## src/rtl/fetch_pkg.sv

```systemverilog
// Shared types and helpers for the RV32I fetch stage.
package fetch_pkg;

   localparam int unsigned DataW = 32;
   localparam logic [DataW-1:0] NOP_INSTR = 32'h00000013;

   typedef struct packed {
      logic [DataW-1:0] addr;
      logic [DataW-1:0] instr;
      logic             fault;
   } fetch_entry_t;

   // Counters must hold the value depth itself, hence one extra bit.
   function automatic int unsigned cnt_width(input int unsigned depth);
      return $clog2(depth) + 1;
   endfunction

endpackage

```

## src/rtl/fifo_r32i.sv

```systemverilog
// Synchronous FIFO with clear; Depth must be a power of two so the pointers wrap naturally.
module fifo_r32i #(
   parameter int unsigned Width = 32,
   parameter int unsigned Depth = 4
) (
   input  logic             clock,
   input  logic             reset,
   input  logic             i_push,
   input  logic [Width-1:0] i_data,
   input  logic             i_pop,
   input  logic             i_clear,
   output logic             o_full,
   output logic             o_empty,
   output logic [Width-1:0] o_head
);

   localparam int unsigned AW = (Depth > 1) ? $clog2(Depth) : 1;

   logic [Width-1:0] r_mem [Depth];
   logic [AW-1:0]    r_wr;
   logic [AW-1:0]    r_rd;
   logic [AW:0]      r_cnt;
   logic             w_push;
   logic             w_pop;

   assign o_full  = (r_cnt == (AW+1)'(Depth));
   assign o_empty = (r_cnt == '0);
   assign o_head  = r_mem[r_rd];
   assign w_push  = i_push && !o_full;
   assign w_pop   = i_pop && !o_empty;

   always_ff @(posedge clock or posedge reset) begin
      if (reset) begin
         r_wr  <= '0;
         r_rd  <= '0;
         r_cnt <= '0;
      end else if (i_clear) begin
         r_wr  <= '0;
         r_rd  <= '0;
         r_cnt <= '0;
      end else begin
         if (w_push) r_wr <= r_wr + AW'(1);
         if (w_pop)  r_rd <= r_rd + AW'(1);
         r_cnt <= r_cnt + (AW+1)'(w_push) - (AW+1)'(w_pop);
      end
   end

   // Storage needs no reset; occupancy gates every read.
   always_ff @(posedge clock) begin
      if (w_push) r_mem[r_wr] <= i_data;
   end

endmodule

```

## src/rtl/fetch_r32i.sv

```systemverilog
// RV32I instruction fetch stage: credit-limited memory reads, flush-safe response tracking.
// Optional build macro FETCH_MISALIGN_CHECK_EN turns misaligned addresses into fault entries.
module fetch_r32i
   import fetch_pkg::*;
#(
   parameter int unsigned dataW = DataW,
   parameter int unsigned depth = 4
) (
   input  logic             clock,
   input  logic             reset,
   input  logic [dataW-1:0] i_fetch_addr,
   input  logic             i_fetch_valid,
   output logic             o_fetch_ready,
   input  logic             i_flush,
   output logic             o_mem_req,
   output logic [dataW-1:0] o_mem_addr,
   input  logic             i_mem_gnt,
   input  logic             i_mem_rvalid,
   input  logic [dataW-1:0] i_mem_rdata,
   output logic             o_instr_valid,
   output logic [dataW-1:0] o_instr,
   output logic [dataW-1:0] o_instr_addr,
   output logic             o_instr_fault,
   input  logic             i_instr_ready
);

   localparam int unsigned CW = cnt_width(depth);
   localparam int unsigned SW = CW + 2;

   logic [CW-1:0]    r_out;
   logic [CW-1:0]    r_drop;
   logic [CW-1:0]    r_occ;
   logic [SW-1:0]    w_used;
   logic             w_credit;
   logic             w_aligned;
   logic             w_fault_acc;
   logic             w_issue;
   logic             w_pop;
   logic             w_resp_drop;
   logic             w_resp_live;
   logic             w_push_out;
   logic             w_pend_full;
   logic             w_pend_empty;
   logic [dataW-1:0] w_pend_head;
   logic             w_out_full;
   logic             w_out_empty;
   fetch_entry_t     w_new_entry;
   fetch_entry_t     w_head;

   assign o_instr_valid = !w_out_empty;
   assign w_pop         = o_instr_valid && i_instr_ready;
   assign w_used        = SW'(r_out) + SW'(r_drop) + SW'(r_occ) - SW'(w_pop);
   assign w_credit      = (w_used < SW'(depth));

`ifdef FETCH_MISALIGN_CHECK_EN
   assign w_aligned   = (i_fetch_addr[1:0] == 2'b00);
   // Faults wait for an idle memory path so they stay in order with real responses.
   assign w_fault_acc = !reset && i_fetch_valid && !w_aligned && w_credit &&
                        (r_out == '0) && (r_drop == '0) && !i_flush;
   assign o_instr_fault = o_instr_valid ? w_head.fault : 1'b0;
`else
   assign w_aligned     = 1'b1;
   assign w_fault_acc   = 1'b0;
   assign o_instr_fault = 1'b0;
`endif

   assign o_mem_req     = !reset && i_fetch_valid && w_credit && !i_flush && w_aligned;
   assign o_mem_addr    = reset ? '0 : {i_fetch_addr[dataW-1:2], 2'b00};
   assign w_issue       = o_mem_req && i_mem_gnt;
   assign o_fetch_ready = w_issue || w_fault_acc;

   assign w_resp_drop = i_mem_rvalid && (r_drop != '0);
   assign w_resp_live = i_mem_rvalid && (r_drop == '0) && (r_out != '0);
   assign w_push_out  = (w_resp_live || w_fault_acc) && !i_flush;

   always_comb begin
      w_new_entry       = '0;
      w_new_entry.addr  = w_fault_acc ? i_fetch_addr : w_pend_head;
      w_new_entry.instr = w_fault_acc ? NOP_INSTR : i_mem_rdata;
      w_new_entry.fault = w_fault_acc;
   end

   fifo_r32i #(
      .Width(dataW),
      .Depth(depth)
   ) u_pend_fifo (
      .clock  (clock),
      .reset  (reset),
      .i_push (w_issue),
      .i_data (i_fetch_addr),
      .i_pop  (w_resp_live),
      .i_clear(i_flush),
      .o_full (w_pend_full),
      .o_empty(w_pend_empty),
      .o_head (w_pend_head)
   );

   fifo_r32i #(
      .Width($bits(fetch_entry_t)),
      .Depth(depth)
   ) u_out_fifo (
      .clock  (clock),
      .reset  (reset),
      .i_push (w_push_out),
      .i_data (w_new_entry),
      .i_pop  (w_pop),
      .i_clear(i_flush),
      .o_full (w_out_full),
      .o_empty(w_out_empty),
      .o_head (w_head)
   );

   assign o_instr      = o_instr_valid ? w_head.instr : '0;
   assign o_instr_addr = o_instr_valid ? w_head.addr : '0;

   always_ff @(posedge clock or posedge reset) begin
      if (reset) begin
         r_out  <= '0;
         r_drop <= '0;
         r_occ  <= '0;
      end else if (i_flush) begin
         // Everything live becomes a drop; a response this cycle retires one of them.
         r_out  <= '0;
         r_drop <= r_drop + r_out - CW'(w_resp_drop || w_resp_live);
         r_occ  <= '0;
      end else begin
         r_out  <= r_out + CW'(w_issue) - CW'(w_resp_live);
         r_drop <= r_drop - CW'(w_resp_drop);
         r_occ  <= r_occ + CW'(w_push_out) - CW'(w_pop);
      end
   end

   a_no_orphan_resp: assert property (@(posedge clock) disable iff (reset)
      !(i_mem_rvalid && (r_out == '0) && (r_drop == '0)));
   a_no_overflow: assert property (@(posedge clock) disable iff (reset)
      !(w_issue && w_pend_full) && !(w_push_out && w_out_full));
   a_pend_tracks: assert property (@(posedge clock) disable iff (reset)
      !(w_resp_live && w_pend_empty));
`ifndef FETCH_MISALIGN_CHECK_EN
   a_no_fault: assert property (@(posedge clock) disable iff (reset)
      !(o_instr_valid && w_head.fault));
`endif

endmodule

```

## config.mk

```make
export PLATFORM = ihp-sg13g2
export DESIGN_NAME = fetch_r32i
export DESIGN_NICKNAME = d
export VERILOG_FILES = /design/src/rtl/fetch_pkg.sv /design/src/rtl/fifo_r32i.sv /design/src/rtl/fetch_r32i.sv
export SDC_FILE = /design/constraint.sdc
export NUM_CORES = 1
export LEC_CHECK = 0
export BUFFER_PORTS_ARGS = -buffer_cell sg13g2_buf_2
export CORE_UTILIZATION = 49
export CTS_CLUSTER_DIAMETER = 80
export DETAILED_ROUTE_END_ITERATION = 10
export PLACE_DENSITY = 0.68
export SETUP_SLACK_MARGIN = 0.4
export SYNTH_ARGS = -nofsm -noshare
export SYNTH_HDL_FRONTEND = slang
export SYNTH_SLANG_ARGS = --single-unit
```

## constraint.sdc

```tcl
create_clock -name clock -period 2.1 [get_ports clock]
set_clock_uncertainty 0.15 [all_clocks]
set_input_delay 0.105 -clock clock [delete_from_list [all_inputs] [get_ports clock]]
set_output_delay 0.105 -clock clock [all_outputs]
set_load 0.02 [all_outputs]
```

==> results of run 1 <==
## cell usage in the layout, fill, tap and decap left out, drive strengths merged, types with 4 or more instances in the layout
master / count
and2: 67
nor4: 7
o21ai: 8
nand4: 5
nor2b: 34
tiehi: 384
nand2: 16
a21oi: 14
xor2: 7
mux2: 393
dfrbpq: 407
a21o: 4
a221oi: 6
mux4: 96
buf: 419
xnor2: 9
dlygate4sd3: 69
nand2b: 5
nor3: 8
inv: 13
nor2: 40
nand3: 10
## metal layers
layer | global-route usage [%] | share of wire (%) | wire (um) | up-vias
Metal2 | 19.62 | 54 | 31530 | 5044
Metal5 | 0 | 0.0069 | 4 | -
Metal4 | 0.07938 | 0.84 | 486 | 2
Metal3 | 13.65 | 45 | 26130 | 92
Metal1 | - | - | - | 6192
## metrics by stage
step / std cells / TNS (ns)
2_1_floorplan: 1693 / 0
3_3_place_gp: 1866 / -0.7245
3_5_place_dp: 1866 / -2.339
4_1_cts: 2021 / 0
5_1_grt: 2037 / 0
6_report: 2037 / 0
## kinds of logic after synthesis
group / count (synthesis)
AO/OA/AOI/OAI: 35
other: 2
flip-flops: 407
multiplexers: 489
AND/OR/NAND/NOR: 202
XOR/XNOR: 16
buffers and inverters: 157
## state kept, by name, summed over array words and instances (netlist names)
register           flops
r_drop                 3
r_occ                  3
r_out                  3
u_out_fifo.r_cnt       3
u_out_fifo.r_mem     256
u_out_fifo.r_rd        2
u_out_fifo.r_wr        2
u_pend_fifo.r_cnt      3
u_pend_fifo.r_mem    128
u_pend_fifo.r_rd       2
u_pend_fifo.r_wr       2
## critical path, stage by stage, from the launching register on
cell and delay, ns:
dfrbpq_2 0.19, xnor2_1 0.12, xnor2_1 0.15, or4_1 0.19
and4_1 0.11, a221oi_1 0.15, buf_4 0.15, nand4_1 0.10
buf_4 0.13, buf_16 0.09, buf_1 0.08, mux2_1 0.15
## how the worst max path moves through the flow
stage,slack [ns],end
floorplan,0.29,u_pend_fifo.r_mem[3][10]$_DFFE_PP_
global placement,-0.06,u_pend_fifo.r_mem[2][8]$_DFFE_PP_
detailed placement,-0.11,u_pend_fifo.r_mem[2][4]$_DFFE_PP_
CTS,0.23,u_pend_fifo.r_mem[1][2]$_DFFE_PP_
global route,0.07,u_pend_fifo.r_mem[0][3]$_DFFE_PP_
finish,0.22,u_pend_fifo.r_mem[0][3]$_DFFE_PP_
## repair_timing
item                                    in CTS  in global routing
setup buffers                               20                 16
hold endpoints to repair                   264                  0
hold buffers                                69                  0
gates resized for setup                    106                 43
endpoints found under the setup margin     445                417
pin swaps                                    5                  5
## area by class of cell
class	instances	share of cell area, %
tie	387	6.318
clock inverter	1	0.01224
sequential	407	44.87
clock buffer	65	6.191
timing repair buffer	423	12.65
multi-input combinational	742	29.81
inverter	12	0.1551
## power breakdown
part | switching [mW] | internal (mW)
logic | 0.748 | 1.07
clock network | 2.23 | 4.16
registers | 0.252 | 11.5
==> results.toml, run 1 <==
[clock_tree]
cts_buffer_depth = 3
root_buffer = "buf_8"
cts_buffers = 60
clkTransAtPathRegs_ns = 0.03
cts_tree = "done"
insertion_delay_ns = 0.34
clkSinkCount = 407
h-tree-depth = 3

[route]
route.detailed.wl_per_inst_um = 28.55
finalWirelength_mm = 58.15
antenna_left = 0
drc = 0
drt_pass1_iterations = 4
vias = 11330
drt_iter0_markers = 462
viasPerCell = 5.562

[global_routing]
antenna_found_initial = 0
grt_max_degree = 9
grt_overflow_total = 0
grtUsageTotal_pct = 8.203
grt_pass1_vias = 12700
grt_pass1_wl_mm = 89.19

[synth]
synth_comb_area_leader = "multiplexers"
synth_top_area_cell = "dfrbpq_1"
syn_avg_cell_area_sq_um = 26.74
ys_seq_area_share_pct = 57.00
synthXorXnorAreaFrac_pct = 0.6640
synth_compound_area_share_pct = 1.058
ys_seq_elements = 407
synth_top_area_share_pct = 57.00
post-synth-top-count-cell = "dfrbpq_1"
yosysWarnings = 1
synthSimpleGateAreaFrac_pct = 5.161
synth_area_sq_um = 34980
yosys-top-cells-count = "dfrbpq_1, mux2_1, mux4_1"
synth.distinct_cells = 32
syn_inst = 1308
synth_mux_area_share_pct = 30.84
synthFlopType = "dfrbpq_1"
synth_area_leaders = "dfrbpq_1, mux2_1, mux4_1"

[timing]
fin_ws_ns = 0.2235
fin_crit_ns = 1.876
holdWs_ns = 0.06982
finalMaxSlewViolations = 0
worst-slew-pin-transition_ns = 0.3031
period_share_pct = 89.36
drv_fanout = 0
report.final.hold_viol_count = 0
slew_headroom_pct = 87.91
setup-violations-final = 0
rsz0062_at_grt = "true"
fmax_ghz = 0.5329

[floorplanning]
start_util_pct = 49.53
dieArea_sq_um = 91310
fp-row-count = 70
fp.dieH_um = 302.2
io_pins = 171
die_w_um = 302.2
nWellTaps = 0
core_area_sq_um = 70620

[pwr]
power_density_nw_per_um2 = 448.6
p_total_mw = 19.94
power.leakage_nw = 1999
peakVddDrop_v = 0.007167

[critical_path]
rrSetupSlack_ns = 0.22
crit_fanout = 7
crit_type = "flip-flop to flip-flop"
arrival_ns = 1.94
rr_worst_depth = 11
cp-end-kind = "flip-flop"
cp-start-kind = "flip-flop"
crit_start = "r_out[1]$_DFF_PP0_"
r2r-start = "r_out[1]$_DFF_PP0_"
reg2reg_to = "u_pend_fifo.r_mem[0][3]$_DFFE_PP_"
required_ns = 2.16

[final_layout]
regArea_sq_um = 19950
diodes = 0
final_util_pct = 62.95
syn_to_final_growth_pct = 27.10
nets = 2104
final_layout_size_suffix_gt1_share_pct = 17.97
design_area_sq_um = 44460
fillerInstances = 3191
multi_input_area_sq_um = 13250

[placed_design]
dpl_cell_area_sq_um = 39110
dpl.hpwl_mm = 42.83
portBuffers = 167
place_congestion = 0.4965
dp_slack_ns = -0.1056

[hold_path]
hp-class = "input port to flip-flop"
hold_path_end = "u_out_fifo.r_cnt[0]$_DFF_PP0_"
hold_depth = 6
hp-start = "i_instr_ready"

[outcome]
status = "complete, no violations"

[run]
drv_cap = 0
No activity file was read; power rests on OpenSTA's default activity.
==> run 2: changes to the inputs <==
- RECOVER_POWER: not set -> 50
==> results.toml, run 2 (synthesis results as in run 1) <==
[clock_tree]
clkTransAtPathRegs_ns = 0.03
cts_tree = "done"
h-tree-depth = 3
cts_buffer_depth = 3
insertion_delay_ns = 0.34
cts_buffers = 60
root_buffer = "buf_8"
clkSinkCount = 407

[critical_path]
reg2reg_to = "u_out_fifo.r_mem[0][39]$_DFFE_PP_"
worst_path_most_repeated_cell = "buf_1"
r2r-start = "r_out[2]$_DFF_PP0_"
cp-end-kind = "flip-flop"
slowest_stage = "buf_1"
rr_worst_depth = 8
max_stage_delay_ns = 0.25
worstPathCellList = "buf_1 > nor3_2 > or4_1 > a21o_1 > nor4_1 > buf_8 > buf_1 > mux2_1"
crit_type = "flip-flop to flip-flop"
cp-start-kind = "flip-flop"
required_ns = 2.17
rrSetupSlack_ns = 0.16
arrival_ns = 2.01
crit_fanout = 8

[route]
drt_pass1_iterations = 4
finalWirelength_mm = 58.13
drt_iter0_markers = 473
route.detailed.wl_per_inst_um = 28.54
vias = 11350
drc = 0
viasPerCell = 5.573
antenna_left = 0

[global_routing]
grtUsageTotal_pct = 8.203
grt_pass1_vias = 12700
grt_max_degree = 9
grt_overflow_total = 0
antenna_found_initial = 0
grt_pass1_wl_mm = 89.19

[timing]
slew_headroom_pct = 79.69
report.final.hold_viol_count = 0
drv_fanout = 0
fmax_ghz = 0.5153
rsz0062_at_grt = "true"
fin_crit_ns = 1.941
finalMaxSlewViolations = 0
setup-violations-final = 0
fin_setup_tns_ns = 0
period_share_pct = 92.41
worst-slew-pin-transition_ns = 0.5093

[final_layout]
largest_register_ffs = 256
syn_to_final_growth_pct = 26.22
final_cell_mix = "dfrbpq_1, mux2_1, tiehi"
fin_cells = 2037
final_layout_size_suffix_gt1_share_pct = 12.71
diodes = 0
final_common_cell = "dfrbpq_1"
nets = 2104
reg_top3 = "u_out_fifo.r_mem: 256 flops, u_pend_fifo.r_mem: 128 flops"
top_register = "u_out_fifo.r_mem"

[floorplanning]
fp.dieH_um = 302.2
fp-row-count = 70
io_pins = 171
nWellTaps = 0
die_w_um = 302.2
core_area_sq_um = 70620
dieArea_sq_um = 91310
start_util_pct = 49.53

[placed_design]
portBuffers = 167
dpl.hpwl_mm = 42.83
place_congestion = 0.4965
dp.cells = 1866

[run]
drv_cap = 0

[hold_path]
hp-class = "input port to flip-flop"
hold_path_end = "r_occ[0]$_DFF_PP0_"
hp-start = "i_instr_ready"
hold_depth = 6

[pwr]
switching_share_pct = 16.18
power_frac_comb_pct = 9.1
p_int_mw = 16.70
power.leakage_nw = 2002
peakVddDrop_v = 0.01075
p_clk_share_pct = 32.1
seq_power_share_pct = 58.9
power_density_nw_per_um2 = 451.4
netSwitchingPower_mw = 3.225

[outcome]
status = "complete, no violations"
-- run 2: stage by stage --
step	total power [mW]	hold WS (ns)	area, sq um	setup slack (ns)	utilization (%)
after detailed placement	13.50	0.1593	39110	-0.1056	55.39
after global placement	13.45	0.1580	39110	-0.05643	55.39
final	19.93	0.06811	44150	0.1595	62.52
after global routing	20.49	0.06156	44150	0.03579	62.52
after CTS	19.99	0.03894	44000	0.2332	62.30
after floorplan	13.10	0.08414	37850	0.2919	-
-- run 2: area by class of cell --
cell class | count | area [sq um]
fillers | 3242 | 26470
flip-flops and latches | 407 | 19940
multi-input cells | 742 | 13210
repair buffers | 423 | 5365
tie cells | 387 | 2809
clock buffers | 65 | 2752
inverters | 12 | 65.32
clock inverters | 1 | 5.443
-- run 2: worst max-delay path by stage --
stage,endpoint,from
global route,u_pend_fifo.r_mem[0][3]$_DFFE_PP_,r_drop[1]$_DFF_PP0_
CTS,u_pend_fifo.r_mem[1][2]$_DFFE_PP_,r_out[1]$_DFF_PP0_
floorplan,u_pend_fifo.r_mem[3][10]$_DFFE_PP_,r_drop[1]$_DFF_PP0_
global placement,u_pend_fifo.r_mem[2][8]$_DFFE_PP_,r_drop[1]$_DFF_PP0_
finish,u_out_fifo.r_mem[0][39]$_DFFE_PP_,r_out[2]$_DFF_PP0_
detailed placement,u_pend_fifo.r_mem[2][4]$_DFFE_PP_,r_drop[1]$_DFF_PP0_
-- run 2: layer usage --
metal   global-route usage, %  up-vias  routed length (um)
Metal5                      0        -                   0
Metal4                0.07938        0                 517
Metal3                  13.65       90               26170
Metal2                  19.62     5064               31440
Metal1                      -     6198                   -
-- run 2: repair_timing --
action	CTS	global route
setup endpoints to repair	445	417
pin swaps	5	5
hold buffers	69	0
resized for setup	106	43
setup buffers	20	16
endpoints found under the hold margin	264	0
-- run 2: worst max-delay path: cells and delay by family (launching register included) --
family | cells | cell delay [ns]
AO/OA/AOI/OAI | 1 | 0.16
buffers and inverters | 3 | 0.55
flip-flops | 1 | 0.23
multiplexers | 1 | 0.22
AND/OR/NAND/NOR | 3 | 0.49
-- run 2: power groups by stage --
stage,Combinational (mW),Clock [mW],Sequential [mW]
after floorplan,1.39,0,11.7
after global placement,1.65,0,11.8
after detailed placement,1.67,0,11.8
after CTS,1.81,6.45,11.7
after global routing,1.99,6.72,11.8
final,1.81,6.39,11.7
==> run 3: changes to the inputs <==
- CTS_BUF_LIST: not set -> sg13g2_buf_4
==> results.toml, run 3 (synthesis results as in run 1) <==
[placed_design]
place_congestion = 0.4965
dpl_cell_area_sq_um = 39110
dpl.hpwl_mm = 42.83
portBuffers = 167
dp_slack_ns = -0.1056

[critical_path]
cp-end-kind = "flip-flop"
crit_type = "flip-flop to flip-flop"
rrSetupSlack_ns = 0.11
arrival_ns = 2.15
r2r-start = "r_out[1]$_DFF_PP0_"
slowest_stage = "or4_1"
worstPathCellList = "buf_1 > buf_1 > nor3_2 > or4_1 > a21o_1 > nor2_2 > nand3_1 > buf_1 > buf_8 > buf_4 > buf_4 > mux2_1"
path_buf_inv = 6
crit_fanout = 8
timing.critical_path.max_delay_family = "buffers and inverters"
endpoint = "u_out_fifo.r_mem[3][52]$_DFFE_PP_"
rr_worst_depth = 12
crit_start = "r_out[1]$_DFF_PP0_"
cp-start-kind = "flip-flop"
required_ns = 2.25
max_stage_delay_ns = 0.21
worst_path_most_repeated_cell = "buf_1"
cp.depth = 12
reg2reg_to = "u_out_fifo.r_mem[3][52]$_DFFE_PP_"

[final_layout]
final_layout_size_suffix_gt1_share_pct = 16.67
design_area_sq_um = 43390
syn_to_final_growth_pct = 24.06
nets = 2131
reg_top3 = "u_out_fifo.r_mem: 256 flops, u_pend_fifo.r_mem: 128 flops"
top_register = "u_out_fifo.r_mem"
diodes = 0
final_common_cell = "dfrbpq_1"
final_util_pct = 61.45
fillerInstances = 3298
largest_register_ffs = 256
final_cell_mix = "dfrbpq_1, mux2_1, tiehi"

[timing]
drv_fanout = 0
period_share_pct = 94.93
setup-violations-final = 0
finalMaxSlewViolations = 0
report.final.hold_viol_count = 0
slew_headroom_pct = 76.47
holdWs_ns = 0.1028
rsz0062_at_grt = "true"
worst-slew-pin-transition_ns = 0.5900
fin_setup_tns_ns = 0
fin_crit_ns = 1.994
fin_ws_ns = 0.1064
fmax_ghz = 0.5016

[pwr]
power.leakage_nw = 2023
peakVddDrop_v = 0.006091
power_density_nw_per_um2 = 376.9

[clock_tree]
cts_buffer_depth = 3
h-tree-depth = 3
cts_buffers = 60
insertion_delay_ns = 0.44
root_buffer = "buf_4"
clkTransAtPathRegs_ns = 0.06
clkSinkCount = 407
cts_tree = "done"

[floorplanning]
core_area_sq_um = 70620
start_util_pct = 49.53
dieArea_sq_um = 91310
fp-row-count = 70
io_pins = 171
nWellTaps = 0
die_w_um = 302.2
fp.dieH_um = 302.2

[route]
antenna_left = 0
drc = 0
vias = 11440
drt_pass1_iterations = 4
route.detailed.wl_per_inst_um = 28.36
finalWirelength_mm = 58.53
drt_iter0_markers = 524
viasPerCell = 5.542

[global_routing]
grt_max_degree = 9
grt_overflow_total = 0
grtUsageTotal_pct = 8.234
grt_pass1_vias = 12810
antenna_found_initial = 0
grt_pass1_wl_mm = 89.52

[run]
drv_cap = 0

[hold_path]
hp-class = "input port to flip-flop"

[outcome]
status = "complete, no violations"
## run 3: cell types whose count changed in the layout (fill, tap and decap cells not counted), sizes merged
cell / previous run / this run
buf: 419 / 443
dlygate4sd3: 69 / 72
## run 3: worst min path at each step
stage | start | to | slack [ns] | cells past startpoint
floorplan | i_mem_rdata[10] | u_out_fifo.r_mem[2][10]$_DFFE_PP_ | 0.08 | 1
global placement | u_pend_fifo.r_mem[1][20]$_DFFE_PP_ | u_pend_fifo.r_mem[1][20]$_DFFE_PP_ | 0.16 | 1
detailed placement | u_out_fifo.r_mem[2][47]$_DFFE_PP_ | u_out_fifo.r_mem[2][47]$_DFFE_PP_ | 0.16 | 1
CTS | i_mem_rdata[18] | u_out_fifo.r_mem[2][18]$_DFFE_PP_ | 0.08 | 3
global route | i_mem_rdata[18] | u_out_fifo.r_mem[2][18]$_DFFE_PP_ | 0.04 | 3
finish | i_fetch_addr[23] | u_pend_fifo.r_mem[2][23]$_DFFE_PP_ | 0.10 | 3
## run 3: final cells by class
class                   count  area [sq um]  share of cell area [%]
clock inverters             1         5.443                 0.01254
multi-input cells         742         13250                   30.54
tie cells                 387          2809                   6.473
repair buffers            450          6367                   14.67
flip-flops and latches    407         19950                   45.98
clock buffers              65         943.5                   2.174
inverters                  12         65.32                  0.1505
## run 3: worst min-delay path, stage by stage
cell and delay [ns]:
dlygate4sd3_1 0.34, buf_2 0.09, mux2_1 0.10
## run 3: timing repair
| action | in CTS | in global routing |
|---|---|---|
| pin swaps | 7 | 9 |
| hold endpoints to repair | 273 | 0 |
| endpoints found under the setup margin | 453 | 464 |
| hold buffers | 72 | 0 |
| setup buffers | 43 | 17 |
| resized for setup | 154 | 64 |
## run 3: metrics by stage
step | std cells | power [mW]
after CTS | 2047 | 16.36
final | 2064 | 16.36
after global placement | 1866 | 13.45
after detailed placement | 1866 | 13.50
after global routing | 2064 | 16.88
after floorplan | 1693 | 13.10
## run 3: power breakdown
part	switching [mW]	internal [mW]
Sequential	0.249	11.4
Combinational	0.761	1.10
Clock	1.71	1.14
Total	2.72	13.6
## run 3: per-layer routing
metal	vias to the layer above	global-route usage [%]	routed length, um
Metal1	6247	-	-
Metal5	-	0	18
Metal4	6	0.09806	443
Metal3	102	13.72	26280
Metal2	5083	19.65	31780
